### src/rtl/mbus_timer_pkg.sv
// Shared definitions for the mbus timer: register offsets and CTRL/STAT bit positions.
package mbus_timer_pkg;

  typedef enum logic [3:0] {
    TMR_CNT  = 4'd0,
    TMR_RLD  = 4'd1,
    TMR_CTRL = 4'd2,
    TMR_STAT = 4'd3,
    TMR_PRE  = 4'd4,
    TMR_CMP  = 4'd5
  } tmr_reg_e;

  localparam int unsigned RUNIDX = 0;
  localparam int unsigned ARIDX  = 1;
  localparam int unsigned IEIDX  = 2;

  localparam int unsigned OVFIDX = 0;
  localparam int unsigned CMFIDX = 1;

  localparam int unsigned CTRL_BITS = 3;
  localparam int unsigned STAT_BITS = 2;

endpackage

### src/rtl/mbus_timer_if.sv
// CPU memory-bus responder port: decoder select, address, write data/strobe, read data.
interface mbus_timer_if #(
  parameter int unsigned WIDTH = 32
);
  logic             cs;
  logic [3:0]       addr;
  logic [WIDTH-1:0] din;
  logic             wen;
  logic [WIDTH-1:0] dout;

  modport master (output cs, addr, din, wen, input dout);
  modport slave  (input cs, addr, din, wen, output dout);
endinterface

### src/rtl/mbus_timer_presc.sv
// Prescaler: emits one tick every pre+1 enabled cycles; clr restarts the count.
module timer_presc #(
  parameter int unsigned PRE_WIDTH = 16
) (
  input  logic                 clk,
  input  logic                 reset,
  input  logic                 en,
  input  logic                 clr,
  input  logic [PRE_WIDTH-1:0] pre,
  output logic                 tick
);

  logic [PRE_WIDTH-1:0] pcnt;

  assign tick = en & (pcnt == pre);

  always_ff @(posedge clk) begin
    if (reset) begin
      pcnt <= '0;
    end else if (clr || tick) begin
      pcnt <= '0;
    end else if (en) begin
      pcnt <= pcnt + PRE_WIDTH'(1);
    end
  end

endmodule

### src/rtl/mbus_timer.sv
// Memory-mapped down-counting timer with prescaler, auto-reload, compare match and irq.
module mbus_timer
  import mbus_timer_pkg::*;
#(
  parameter int unsigned WIDTH     = 32,
  parameter int unsigned PRE_WIDTH = 16
) (
  input  logic          clk,
  input  logic          reset,
  mbus_timer_if.slave   bus,
  output logic          irq
);

  logic [WIDTH-1:0]     cnt;
  logic [WIDTH-1:0]     rld;
  logic [WIDTH-1:0]     cmp;
  logic [PRE_WIDTH-1:0] pre;
  logic [CTRL_BITS-1:0] ctrl;
  logic [STAT_BITS-1:0] stat;

  logic we;
  logic wr_cnt, wr_rld, wr_ctrl, wr_stat, wr_pre, wr_cmp;
  logic tick;
  logic ovf_set, cmf_set;
  logic [STAT_BITS-1:0] stat_set, stat_clr;

  assign we      = bus.cs & bus.wen;
  assign wr_cnt  = we & (bus.addr == TMR_CNT);
  assign wr_rld  = we & (bus.addr == TMR_RLD);
  assign wr_ctrl = we & (bus.addr == TMR_CTRL);
  assign wr_stat = we & (bus.addr == TMR_STAT);
  assign wr_pre  = we & (bus.addr == TMR_PRE);
  assign wr_cmp  = we & (bus.addr == TMR_CMP);

  timer_presc #(
    .PRE_WIDTH(PRE_WIDTH)
  ) u_presc (
    .clk   (clk),
    .reset (reset),
    .en    (ctrl[RUNIDX]),
    .clr   (wr_ctrl | wr_pre),
    .pre   (pre),
    .tick  (tick)
  );

  // Both flags judge the pre-update count, so they still fire when a bus write to CNT wins.
  assign ovf_set = tick & (cnt == '0);
  assign cmf_set = tick & (cnt == cmp);

  always_comb begin
    stat_set         = '0;
    stat_set[OVFIDX] = ovf_set;
    stat_set[CMFIDX] = cmf_set;
  end

  assign stat_clr = wr_stat ? bus.din[STAT_BITS-1:0] : '0;

  always_ff @(posedge clk) begin
    if (reset) begin
      cnt  <= '0;
      rld  <= '0;
      cmp  <= '0;
      pre  <= '0;
      ctrl <= '0;
      stat <= '0;
      irq  <= 1'b0;
    end else begin
      if (wr_cnt) begin
        cnt <= bus.din;
      end else if (tick) begin
        if (cnt == '0) begin
          if (ctrl[ARIDX]) cnt <= rld;
        end else begin
          cnt <= cnt - WIDTH'(1);
        end
      end

      if (wr_rld) rld <= bus.din;
      if (wr_cmp) cmp <= bus.din;
      if (wr_pre) pre <= bus.din[PRE_WIDTH-1:0];

      // A CTRL write overrides the one-shot stop landing in the same cycle.
      if (wr_ctrl) begin
        ctrl <= bus.din[CTRL_BITS-1:0];
      end else if (ovf_set && !ctrl[ARIDX]) begin
        ctrl[RUNIDX] <= 1'b0;
      end

      stat <= (stat & ~stat_clr) | stat_set;
      irq  <= ctrl[IEIDX] & (stat[OVFIDX] | stat[CMFIDX]);
    end
  end

  always_comb begin
    bus.dout = '0;
    case (bus.addr)
      TMR_CNT:  bus.dout = cnt;
      TMR_RLD:  bus.dout = rld;
      TMR_CTRL: bus.dout[CTRL_BITS-1:0] = ctrl;
      TMR_STAT: bus.dout[STAT_BITS-1:0] = stat;
      TMR_PRE:  bus.dout[PRE_WIDTH-1:0] = pre;
      TMR_CMP:  bus.dout = cmp;
      default:  bus.dout = '0;
    endcase
  end

endmodule

### src/flat_wrapper.sv
// flat-port wrapper written by rule: the top's interface ports become plain ports
module mbus_timer_flat import mbus_timer_pkg::*;
#(
  parameter int unsigned WIDTH     = 32,
  parameter int unsigned PRE_WIDTH = 16
)
  (clk, reset, irq, bus_cs, bus_addr, bus_din, bus_wen, bus_dout);
  mbus_timer_if #(.WIDTH(WIDTH)) bus_i ();
  input  logic clk;
  input  logic reset;
  output logic irq;
  input wire logic [$bits(bus_i.cs)-1:0] bus_cs;
  input wire logic [$bits(bus_i.addr)-1:0] bus_addr;
  input wire logic [$bits(bus_i.din)-1:0] bus_din;
  input wire logic [$bits(bus_i.wen)-1:0] bus_wen;
  output wire logic [$bits(bus_i.dout)-1:0] bus_dout;
  assign bus_i.cs = bus_cs;
  assign bus_i.addr = bus_addr;
  assign bus_i.din = bus_din;
  assign bus_i.wen = bus_wen;
  assign bus_dout = bus_i.dout;
  mbus_timer #(.WIDTH(WIDTH), .PRE_WIDTH(PRE_WIDTH)) u_core (.clk(clk), .reset(reset), .bus(bus_i), .irq(irq));
endmodule
### config.mk
export PLATFORM = asap7
export DESIGN_NAME = mbus_timer_flat
export DESIGN_NICKNAME = d
export VERILOG_FILES = /design/src/rtl/mbus_timer_pkg.sv /design/src/rtl/mbus_timer_if.sv /design/src/rtl/mbus_timer_presc.sv /design/src/rtl/mbus_timer.sv /design/src/flat_wrapper.sv
export SDC_FILE = /design/constraint.sdc
export NUM_CORES = 1
export LEC_CHECK = 0
export BUFFER_PORTS_ARGS = -buffer_cell BUFx2_ASAP7_75t_R
export CORE_ASPECT_RATIO = 0.75
export CORE_UTILIZATION = 55
export CORNER = TC
export DETAILED_ROUTE_END_ITERATION = 7
export PLACE_DENSITY = 0.79
export REMOVE_ABC_BUFFERS = 1
export SLEW_MARGIN = 10
export SYNTH_ARGS = -nofsm -noshare
export SYNTH_HDL_FRONTEND = slang
export SYNTH_SLANG_ARGS = --single-unit
export TNS_END_PERCENT = 1
### constraint.sdc
# times in ps, capacitances in fF
create_clock -name clk -period 360 [get_ports clk]
set_input_delay 18 -clock clk [delete_from_list [all_inputs] [get_ports clk]]
set_output_delay 18 -clock clk [all_outputs]
set_load 5 [all_outputs]
==> flow_metrics.py, run 1 <==
metrics = {
    "cells_and_area": {
        "drive_above_1_share_pct": 50.5,
        "fin_cells": 1112,
        "final_nets": 1048,
        "layout_commonest_cell": "BUFx2",
        "syn2layout_area_growth_pct": 18.3,
        "mostFrequentLayoutCells": "175 x BUFx2, 134 x DFFHQNx1, 118 x NAND2x1",
        "design_area_um2": 136,
        "num_antenna_cells": 0,
        "fillers": 1014,
    },
    "floorplan": {
        "dieArea_um2": 271,
        "num_rows": 46,
        "io_pins": 73,
        "start_util_pct": 55.5,
        "core_area_um2": 207,
        "fp.dieW_um": 18.7,
        "die_h_um": 14.5,
    },
    "synth": {
        "async_flop_share_pct": 0,
        "synth_seq_cells": 134,
        "syn_inst": 827,
        "synth_cell_types": 32,
        "dominantRegCellSynth": "DFFHQNx1",
        "syn_area_per_cell_um2": 0.139,
        "synth_seq_area_share_pct": 34.1,
        "yosysWarningCount": 1,
        "syn_area_um2": 115,
    },
    "pwr": {
        "power_density_mw_per_mm2": 8260,
        "p_leak_uw": 0.140,
        "ir_drop_uv": 7440,
    },
    "global_route": {
        "grt_max_degree": 106,
        "grtUsageTotal_pct": 12.1,
        "grt_pass1_wl_um": 4160,
        "first_global_vias": 7945,
        "grt_overflow_total": 0,
    },
    "timing": {
        "slew_violations": 0,
        "worstMarginPinSlew_ps": 219,
        "post-route-period-util_pct": 96.2,
        "hold_ws_ps": 1.28,
        "setup_viol": 0,
        "skew_ps": 6.13,
        "finalHoldViolCount": 0,
        "max_clock_freq_ghz": 2.89,
        "rsz0062_at_grt": "no",
        "final.setup.worst_slack_ps": 13.8,
        "fin_tns_setup_ps": 0,
        "slew_headroom_pct": 31.5,
        "period_needed_ps": 346,
    },
    "flow_run": {
        "cap_violations": 0,
    },
    "drt": {
        "route.detailed.drc": 0,
        "wl_um": 2700,
        "drtIter0Drc": 218,
        "first_pass_iters": 4,
        "num_vias": 9118,
        "vias_per_cell": 8.20,
        "wire_per_inst_um": 2.43,
        "drtAntennaViolNets": 0,
    },
    "placed_design": {
        "dpl_cell_area_um2": 123,
        "dp_slack_ps": 21.1,
        "dp_hpwl_um": 1880,
        "portBuffers": 72,
        "gp_congestion": 0.610,
        "post-place-cells": 979,
    },
    "cts": {
        "cts_resized": 0,
        "cts_setup_buffers": 0,
        "cts_hold_buf": 94,
        "cts_max_level": 4,
        "clk_pin_slew_ps": 16,
        "max-clock-path-buffers": 2,
        "cts_sinks": 134,
        "cts_buffers": 17,
        "cts-root-buf": "BUFx4",
        "cts_tree": "built",
        "clk_latency_ps": 86,
    },
    "worst_setup_path": {
        "crit_required_ps": 432,
        "cp-end-kind": "register",
        "cp_max_fo": 22,
        "path_class": "register to register",
        "cp-start-kind": "register",
        "r2r_end": "u_core.cnt[11]",
        "reg2regPathDepth": 6,
        "reg2reg_slack_ps": 14,
        "r2r-start": "u_core.u_presc.pcnt[10]",
        "worst_ep_arrival_time_ps": 419,
    },
    "hold_path": {
        "hp-class": "primary input to register",
        "whs_endpoint": "u_core.cnt[5]",
        "min_path_cells": 5,
        "hp-start": "bus_din[5]",
    },
    "outcome": {
        "outcome": "finished clean",
    },
}
worst max-delay path: stages, from the launching register on:
cell,delay [ps]
DFFHQNx1,72
XNOR2x2,38
AND4x1,36
AND3x1,38
AND3x1,33
AND2x2,71
AOI221x1,37
how the worst max path moves through the flow:
| stage | start | to | slack (ps) |
|---|---|---|---|
| floorplan | reset | u_core.u_presc.pcnt[15] | -117 |
| global placement | u_core.u_presc.pcnt[3] | u_core.u_presc.pcnt[14] | 23 |
| detailed placement | u_core.u_presc.pcnt[2] | u_core.u_presc.pcnt[14] | 21 |
| CTS | u_core.u_presc.pcnt[10] | u_core.cnt[7] | 19 |
| global route | u_core.u_presc.pcnt[10] | u_core.cnt[7] | 6 |
| finish | u_core.u_presc.pcnt[10] | u_core.cnt[11] | 14 |
kinds of logic after synthesis:
kind of cell | Yosys count | share of synthesized area [%]
flip-flops | 134 | 34.1
buffers and inverters | 117 | 6.45
XOR/XNOR | 70 | 9.79
AND/OR/NAND/NOR | 254 | 20.8
AO/OA/AOI/OAI | 252 | 28.9
cell type report:
| type | instances | area [µm²] | share of cell area [%] |
|---|---|---|---|
| Timing Repair Buffer | 239 | 18.8 | 13.9 |
| Clock inverter | 9 | 0.787 | 0.580 |
| Sequential cell | 134 | 39.1 | 28.8 |
| Clock buffer | 22 | 4.32 | 3.18 |
| Multi-Input combinational cell | 576 | 68.2 | 50.3 |
| Inverter | 40 | 1.78 | 1.31 |
| Tap cell | 92 | 2.68 | 1.98 |
metal layers:
layer / track usage [%] / wire length, µm / vias up
M6: 0 / 0 / 0
M1: - / - / 3406
M3: 21.8 / 1200 / 669
M7: 0 / 0 / -
M2: 31.9 / 1100 / 4987
M5: 1.99 / 36 / 0
M4: 3.60 / 364 / 56
report_power, final:
part | leakage, µW | internal (µW) | switching (µW)
sequential | 0.0294 | 451 | 5.43
clock | 0.00732 | 258 | 192
combinational | 0.104 | 114 | 101
total | 0.140 | 823 | 298
cell usage after synthesis, types with 6 or more instances:
cell	count	share of area, %
AND2x2	15	1.1
AND3x1	33	2.5
AND4x1	27	2.4
AND5x1	8	0.81
AO21x1	31	2.4
AO22x1	8	0.92
AOI221x1	23	4.1
BUFx2	75	4.8
DFFHQNx1	134	34
INVx1	40	1.5
NAND2x1	118	9.0
NAND3x1	6	0.84
OA211x2	90	9.2
OA21x2	8	0.71
OA222x2	19	2.9
OA22x2	27	3.4
OAI21x1	28	2.8
OAI22x1	7	0.89
OR2x2	9	0.69
OR3x1	12	0.92
OR4x1	14	1.2
XNOR2x2	21	2.9
XOR2x2	49	6.9
sequential cells by signal, indices dropped and copies added (netlist names):
name                 cells
u_core.rld              32
u_core.ctrl              3
u_core.irq               1
u_core.cnt              32
u_core.u_presc.pcnt     16
u_core.pre              16
u_core.cmp              32
u_core.stat              2
per-stage QoR:
stage	util, %	power [µW]
floorplan	-	621
global placement	59.6	662
detailed placement	59.6	663
CTS	65.4	1110
global route	65.7	1140
finish	65.7	1120
Power figures use the tool's default switching activity.
==> run 2, diff against run 1 <==
--- a/config.mk
+++ b/config.mk
@@ -6,12 +6,12 @@
 export NUM_CORES = 1
 export LEC_CHECK = 0
 export BUFFER_PORTS_ARGS = -buffer_cell BUFx2_ASAP7_75t_R
-export CORE_ASPECT_RATIO = 0.75
 export CORE_UTILIZATION = 55
 export CORNER = TC
 export DETAILED_ROUTE_END_ITERATION = 7
 export PLACE_DENSITY = 0.79
 export REMOVE_ABC_BUFFERS = 1
+export SETUP_SLACK_MARGIN = 40.0
 export SLEW_MARGIN = 10
 export SYNTH_ARGS = -nofsm -noshare
 export SYNTH_HDL_FRONTEND = slang
==> flow_metrics.py, run 2 (synthesized netlist as in run 1, its figures left out) <==
metrics = {
    "floorplan": {
        "start_util_pct": 55.8,
        "die_h_um": 16.4,
        "dieArea_um2": 270,
        "fp.dieW_um": 16.4,
        "io_pins": 73,
        "num_rows": 53,
        "core_area_um2": 206,
    },
    "placed_design": {
        "portBuffers": 72,
        "post-place-cells": 989,
        "dp_hpwl_um": 1870,
        "gp_congestion": 0.612,
    },
    "worst_setup_path": {
        "cp-end-kind": "register",
        "path_class": "register to register",
        "cp-start-kind": "register",
        "path_cells": "BUFx3 -> XNOR2x2 -> OA211x2 -> AND4x1 -> NAND2x1 -> AND4x1 -> BUFx3 -> AND3x2",
        "crit_required_ps": 431,
        "slowest_delay_ps": 55,
        "worst_ep_arrival_time_ps": 398,
        "cp_max_fo": 16,
        "cp_slowest_cell": "DFFHQNx1",
    },
    "pwr": {
        "p_leak_uw": 0.142,
        "power_density_mw_per_mm2": 8350,
        "power_uw": 1150,
        "ir_drop_uv": 3360,
    },
    "cts": {
        "clk_latency_ps": 87,
        "cts-root-buf": "BUFx4",
        "clk_pin_slew_ps": 17,
        "cts_tree": "built",
        "cts_sinks": 134,
        "cts_max_level": 4,
        "max-clock-path-buffers": 2,
        "cts_buffers": 17,
    },
    "cells_and_area": {
        "syn2layout_area_growth_pct": 20.1,
        "num_antenna_cells": 0,
        "layout_commonest_cell": "BUFx2",
        "drive_above_1_share_pct": 51.1,
        "final_nets": 1055,
        "mostFrequentLayoutCells": "182 x BUFx2, 134 x DFFHQNx1, 118 x NAND2x1",
        "reg_top3": "u_core.cmp (32), u_core.cnt (32), u_core.rld (32)",
        "fin_cells": 1134,
        "fillers": 997,
    },
    "timing": {
        "post-route-period-util_pct": 91.0,
        "slew_violations": 0,
        "setup_viol": 0,
        "rsz0062_at_grt": "yes",
        "max_clock_freq_ghz": 3.05,
        "skew_ps": 7.02,
        "period_needed_ps": 328,
        "finalHoldViolCount": 0,
        "slew_headroom_pct": 50.8,
        "worstMarginPinSlew_ps": 157,
    },
    "drt": {
        "drtIter0Drc": 308,
        "route.detailed.drc": 0,
        "wl_um": 2740,
        "drtAntennaViolNets": 0,
        "num_vias": 9133,
        "wire_per_inst_um": 2.42,
        "vias_per_cell": 8.05,
        "first_pass_iters": 4,
    },
    "global_route": {
        "grt_max_degree": 65,
        "grtUsageTotal_pct": 12.3,
        "grt_overflow_total": 0,
        "first_global_vias": 8039,
        "grt_pass1_wl_um": 4190,
    },
    "flow_run": {
        "cap_violations": 0,
    },
    "hold_path": {
        "hp-class": "primary input to register",
    },
    "outcome": {
        "outcome": "finished clean",
    },
}
==> run 2: cell count changes in the layout (fill, tap and decap cells not counted), moves of 2 or more <==
cell | previous run | this run
CKINVDCx5p33 | 0 | 2
INVx3 | 6 | 3
BUFx2 | 175 | 182
BUFx4f | 2 | 0
BUFx3 | 58 | 56
INVx6 | 1 | 4
BUFx6f | 6 | 8
==> run 2: cell type report <==
class	instances	area, µm²	share of cell area [%]
Clock buffer	20	4.21	3.06
Clock inverter	12	1.91	1.39
Inverter	40	1.78	1.29
Multi-Input combinational cell	576	68.3	49.6
Sequential cell	134	39.1	28.4
Tap cell	106	3.09	2.25
Timing Repair Buffer	246	19.3	14.0
==> run 2: what timing repair did <==
| item | CTS | global route |
|---|---|---|
| hold buffers | 93 | 17 |
| pin swaps | 5 | 2 |
| gates resized for setup | 1 | 2 |
| setup buffers | 2 | 1 |
| endpoints found under the setup margin | 28 | 36 |
| hold endpoints to repair | 117 | 30 |
| cloned | 0 | 0 |
==> run 2: worst paths after layout <==
kind,slack [ps],startpoint,cells after the start,endpoint
worst min-delay path,0.7,bus_din[5],5,u_core.cnt[5]
worst min register to register,56,u_core.ctrl[2],1,u_core.irq
worst max register to register,32,u_core.u_presc.pcnt[3],8,u_core.u_presc.pcnt[15]
worst max-delay path,32,u_core.u_presc.pcnt[3],8,u_core.u_presc.pcnt[15]
==> run 2: critical path: cells and delay by family, from the launching register on <==
family	cells	cell delay, ps
simple gates	4	131
flops	1	55
buf+inv	2	54
compound gates	1	34
xor+xnor	1	34
==> run 2: metrics by stage <==
step                utilization, %  TNS [ps]  hold WS [ps]  setup slack, ps  instance area [µm²]
CTS                           66.3         0         0.376             31.2                  136
detailed placement            59.9         0          50.6             22.5                  123
floorplan                        -     -3814          12.7             -117                  109
finish                        67.0         0         0.715             32.4                  138
global route                  67.0         0         0.391             28.6                  138
global placement              59.9         0          50.2             23.4                  123
==> run 2: routing by layer <==
metal	GRT usage (%)	vias to the layer above	share of wire (%)	routed length [µm]
M3	24.6	741	49	1350
M6	0	0	0	0
M7	0	-	0	0
M4	3.12	68	14	372
M1	-	3421	-	-
M2	29.9	4903	35	967
M5	2.45	0	2.0	56
==> run 2: where the power goes <==
group	internal [µW]	leakage [µW]	switching [µW]
Clock	266	0.00797	212
Combinational	113	0.104	102
Sequential	450	0.0294	5.29
==> run 3, diff against run 2 <==
--- a/config.mk
+++ b/config.mk
@@ -5,15 +5,18 @@
 export SDC_FILE = /design/constraint.sdc
 export NUM_CORES = 1
 export LEC_CHECK = 0
+export ABC_AREA = 1
 export BUFFER_PORTS_ARGS = -buffer_cell BUFx2_ASAP7_75t_R
-export CORE_UTILIZATION = 55
+export CORE_UTILIZATION = 56
 export CORNER = TC
 export DETAILED_ROUTE_END_ITERATION = 7
-export PLACE_DENSITY = 0.79
+export PLACE_DENSITY = 0.8
 export REMOVE_ABC_BUFFERS = 1
 export SETUP_SLACK_MARGIN = 40.0
 export SLEW_MARGIN = 10
 export SYNTH_ARGS = -nofsm -noshare
 export SYNTH_HDL_FRONTEND = slang
+export SYNTH_HIERARCHICAL = 1
+export SYNTH_MINIMUM_KEEP_SIZE = 0
 export SYNTH_SLANG_ARGS = --single-unit
 export TNS_END_PERCENT = 1
==> flow_metrics.py, run 3 <==
metrics = {
    "global_route": {
        "grt_use_m4_pct": 2.58,
        "grtUsagem3_pct": 26.3,
        "grt_pass1_wl_um": 4830,
        "grt_max_degree": 66,
        "gr-max-usage-layer": "M2",
        "grt_use_m2_pct": 27.6,
        "first_global_vias": 9657,
        "grtUsageTotal_pct": 12.2,
        "grt_overflow_total": 0,
    },
    "pwr": {
        "p_leak_uw": 0.166,
        "ir_drop_uv": 5610,
        "power_uw": 1240,
        "power_density_mw_per_mm2": 7880,
    },
    "cts": {
        "clk_pin_slew_ps": 16,
        "cts_max_level": 4,
        "cts_buffers": 17,
        "clk_latency_ps": 85,
        "max-clock-path-buffers": 2,
        "cts_sinks": 134,
        "cts_tree": "built",
        "cts-root-buf": "BUFx4",
    },
    "timing": {
        "fin_tns_setup_ps": 0,
        "final.setup.worst_slack_ps": 30.1,
        "rsz0062_at_grt": "yes",
        "slew_violations": 0,
        "worstMarginPinSlew_ps": 159,
        "skew_ps": 5.53,
        "period_needed_ps": 330,
        "post-route-period-util_pct": 91.7,
        "finalHoldViolCount": 0,
        "max_clock_freq_ghz": 3.03,
        "setup_viol": 0,
        "slew_headroom_pct": 50.4,
    },
    "synth": {
        "synth_simple_gate_area_share_pct": 29.7,
        "synth_cell_types": 35,
        "yosysMostFrequentCell": "NAND2x1",
        "async_flop_share_pct": 0,
        "synth_seq_area_share_pct": 28.6,
        "synth_seq_cells": 134,
        "yosysWarningCount": 34,
        "syn_area_um2": 137,
        "synth_area_leaders": "DFFHQNx1 29%, NAND2x1 12%, OA211x2 7.2%, AOI21x1 6.6%, NOR2x1 6.6%",
        "dominantRegCellSynth": "DFFHQNx1",
        "synth_comb_area_leader": "simple AND/OR/NAND/NOR gates",
        "synth-adder-area-share_pct": 0,
        "synth_xor_area_share_pct": 7.86,
        "synth_top_area_cell": "DFFHQNx1",
        "synthTopCellsByCount": "192 x NAND2x1, 177 x INVx1, 134 x DFFHQNx1",
        "syn_inst": 1157,
        "syn_area_per_cell_um2": 0.118,
        "synth_top_area_share_pct": 28.6,
        "synth_compound_area_share_pct": 23.9,
    },
    "drt": {
        "first_pass_iters": 4,
        "wire_per_inst_um": 2.14,
        "num_vias": 10571,
        "drtIter0Drc": 214,
        "vias_per_cell": 7.37,
        "route.detailed.drc": 0,
        "wl_um": 3070,
        "drtAntennaViolNets": 0,
    },
    "worst_setup_path": {
        "cp_max_fo": 18,
        "startpoint": "u_core/pre[2]",
        "cp_slowest_cell": "DFFHQNx1",
        "slowest_delay_ps": 49,
        "cp-start-kind": "register",
        "r2r-start": "u_core/pre[2]",
        "worst_ep_arrival_time_ps": 394,
        "cp-end-kind": "register",
        "crit_required_ps": 424,
        "path_class": "register to register",
        "path_cells": "INVx1 -> AND2x2 -> INVx1 -> OA211x2 -> NAND3x1 -> NOR3x1 -> BUFx3 -> AOI21x1 -> BUFx10 -> AOI21x1 -> AOI21x1",
        "crit_top_cell": "AOI21x1",
    },
    "floorplan": {
        "start_util_pct": 57.2,
        "die_h_um": 17.6,
        "io_pins": 73,
        "core_area_um2": 239,
        "dieArea_um2": 311,
        "num_rows": 57,
        "fp.dieW_um": 17.6,
    },
    "hold_path": {
        "hp-start": "bus_din[17]",
        "hp-class": "primary input to register",
    },
    "cells_and_area": {
        "fillers": 1210,
        "num_antenna_cells": 0,
        "regArea_um2": 39.1,
        "final_nets": 1349,
        "design_area_um2": 158,
        "reg_top3": "u_core/cmp (32), u_core/cnt (32), u_core/rld (32)",
        "drive_above_1_share_pct": 33.7,
        "layout_commonest_cell": "NAND2x1",
        "multi_input_area_um2": 84.1,
        "mostFrequentLayoutCells": "192 x NAND2x1, 175 x INVx1, 137 x BUFx2",
        "fin_cells": 1435,
        "syn2layout_area_growth_pct": 15.3,
    },
    "placed_design": {
        "dp_hpwl_um": 2220,
        "portBuffers": 72,
        "gp_congestion": 0.592,
        "dpl_cell_area_um2": 145,
        "post-place-cells": 1327,
        "dp_slack_ps": -2.37,
    },
    "flow_run": {
        "cap_violations": 0,
    },
    "outcome": {
        "outcome": "finished clean",
    },
}
run 3: cell types whose count changed after synthesis, sizes merged, moves of 14 or more:
cell | previous run | this run
AND3 | 34 | 54
AND4 | 27 | 13
AO221 | 1 | 27
AOI21 | 5 | 78
AOI221 | 23 | 0
INV | 40 | 177
NAND2 | 118 | 197
NAND3 | 6 | 22
NOR2 | 5 | 111
OA21 | 8 | 22
OA22 | 27 | 1
OA222 | 19 | 0
XNOR2 | 21 | 40
XOR2 | 49 | 27
run 3: per-layer routing:
metal	share of wire (%)	wire length (µm)
M7	0	0
M6	0	0
M5	2.2	68
M4	9.8	300
M3	52	1590
M2	36	1110
run 3: area by class of cell:
cell class | count | share of cell area (%)
multi-input cells | 773 | 53.3
flip-flops and latches | 134 | 24.8
repair buffers | 206 | 10.6
inverters | 177 | 4.94
clock buffers | 26 | 3.98
well taps | 114 | 2.11
clock inverters | 5 | 0.250
run 3: final timing paths:
check	end	slack, ps	cells past startpoint
setup / recovery	u_core/cnt[22]	30	11
hold / removal	u_core/cnt[17]	4	6
setup reg to reg	u_core/cnt[22]	30	11
hold reg to reg	u_core/stat[1]	68	2
run 3: logic make-up after synthesis:
kind of cell / after synthesis
AO/OA/AOI/OAI: 276
AND/OR/NAND/NOR: 430
buffers and inverters: 250
flip-flops: 134
XOR/XNOR: 67
run 3: through the flow:
stage | hold WS [ps] | utilization, %
floorplan | 12.7 | -
global placement | 49.7 | 60.6
detailed placement | 49.6 | 60.6
CTS | 2.76 | 65.7
global route | 1.27 | 65.9
finish | 4.42 | 65.9
run 3: critical path, delay by kind of cell (launching register included):
kind            cells  cell delay (ps)
simple gates        3               69
flops               1               49
buf+inv             4               98
compound gates      4               88
run 3: report_power, final:
group	total [µW]	internal, µW	switching, µW
sequential	454	450	3.39
clock	570	378	192
combinational	219	92.3	127
run 3: repair_timing:
action,4_1_cts,5_1_grt
setup buffers,8,4
cloned,0,0
hold buffers,65,0
resized for setup,8,1
endpoints found under the hold margin,112,0
pin swaps,4,1
endpoints found under the setup margin,32,32
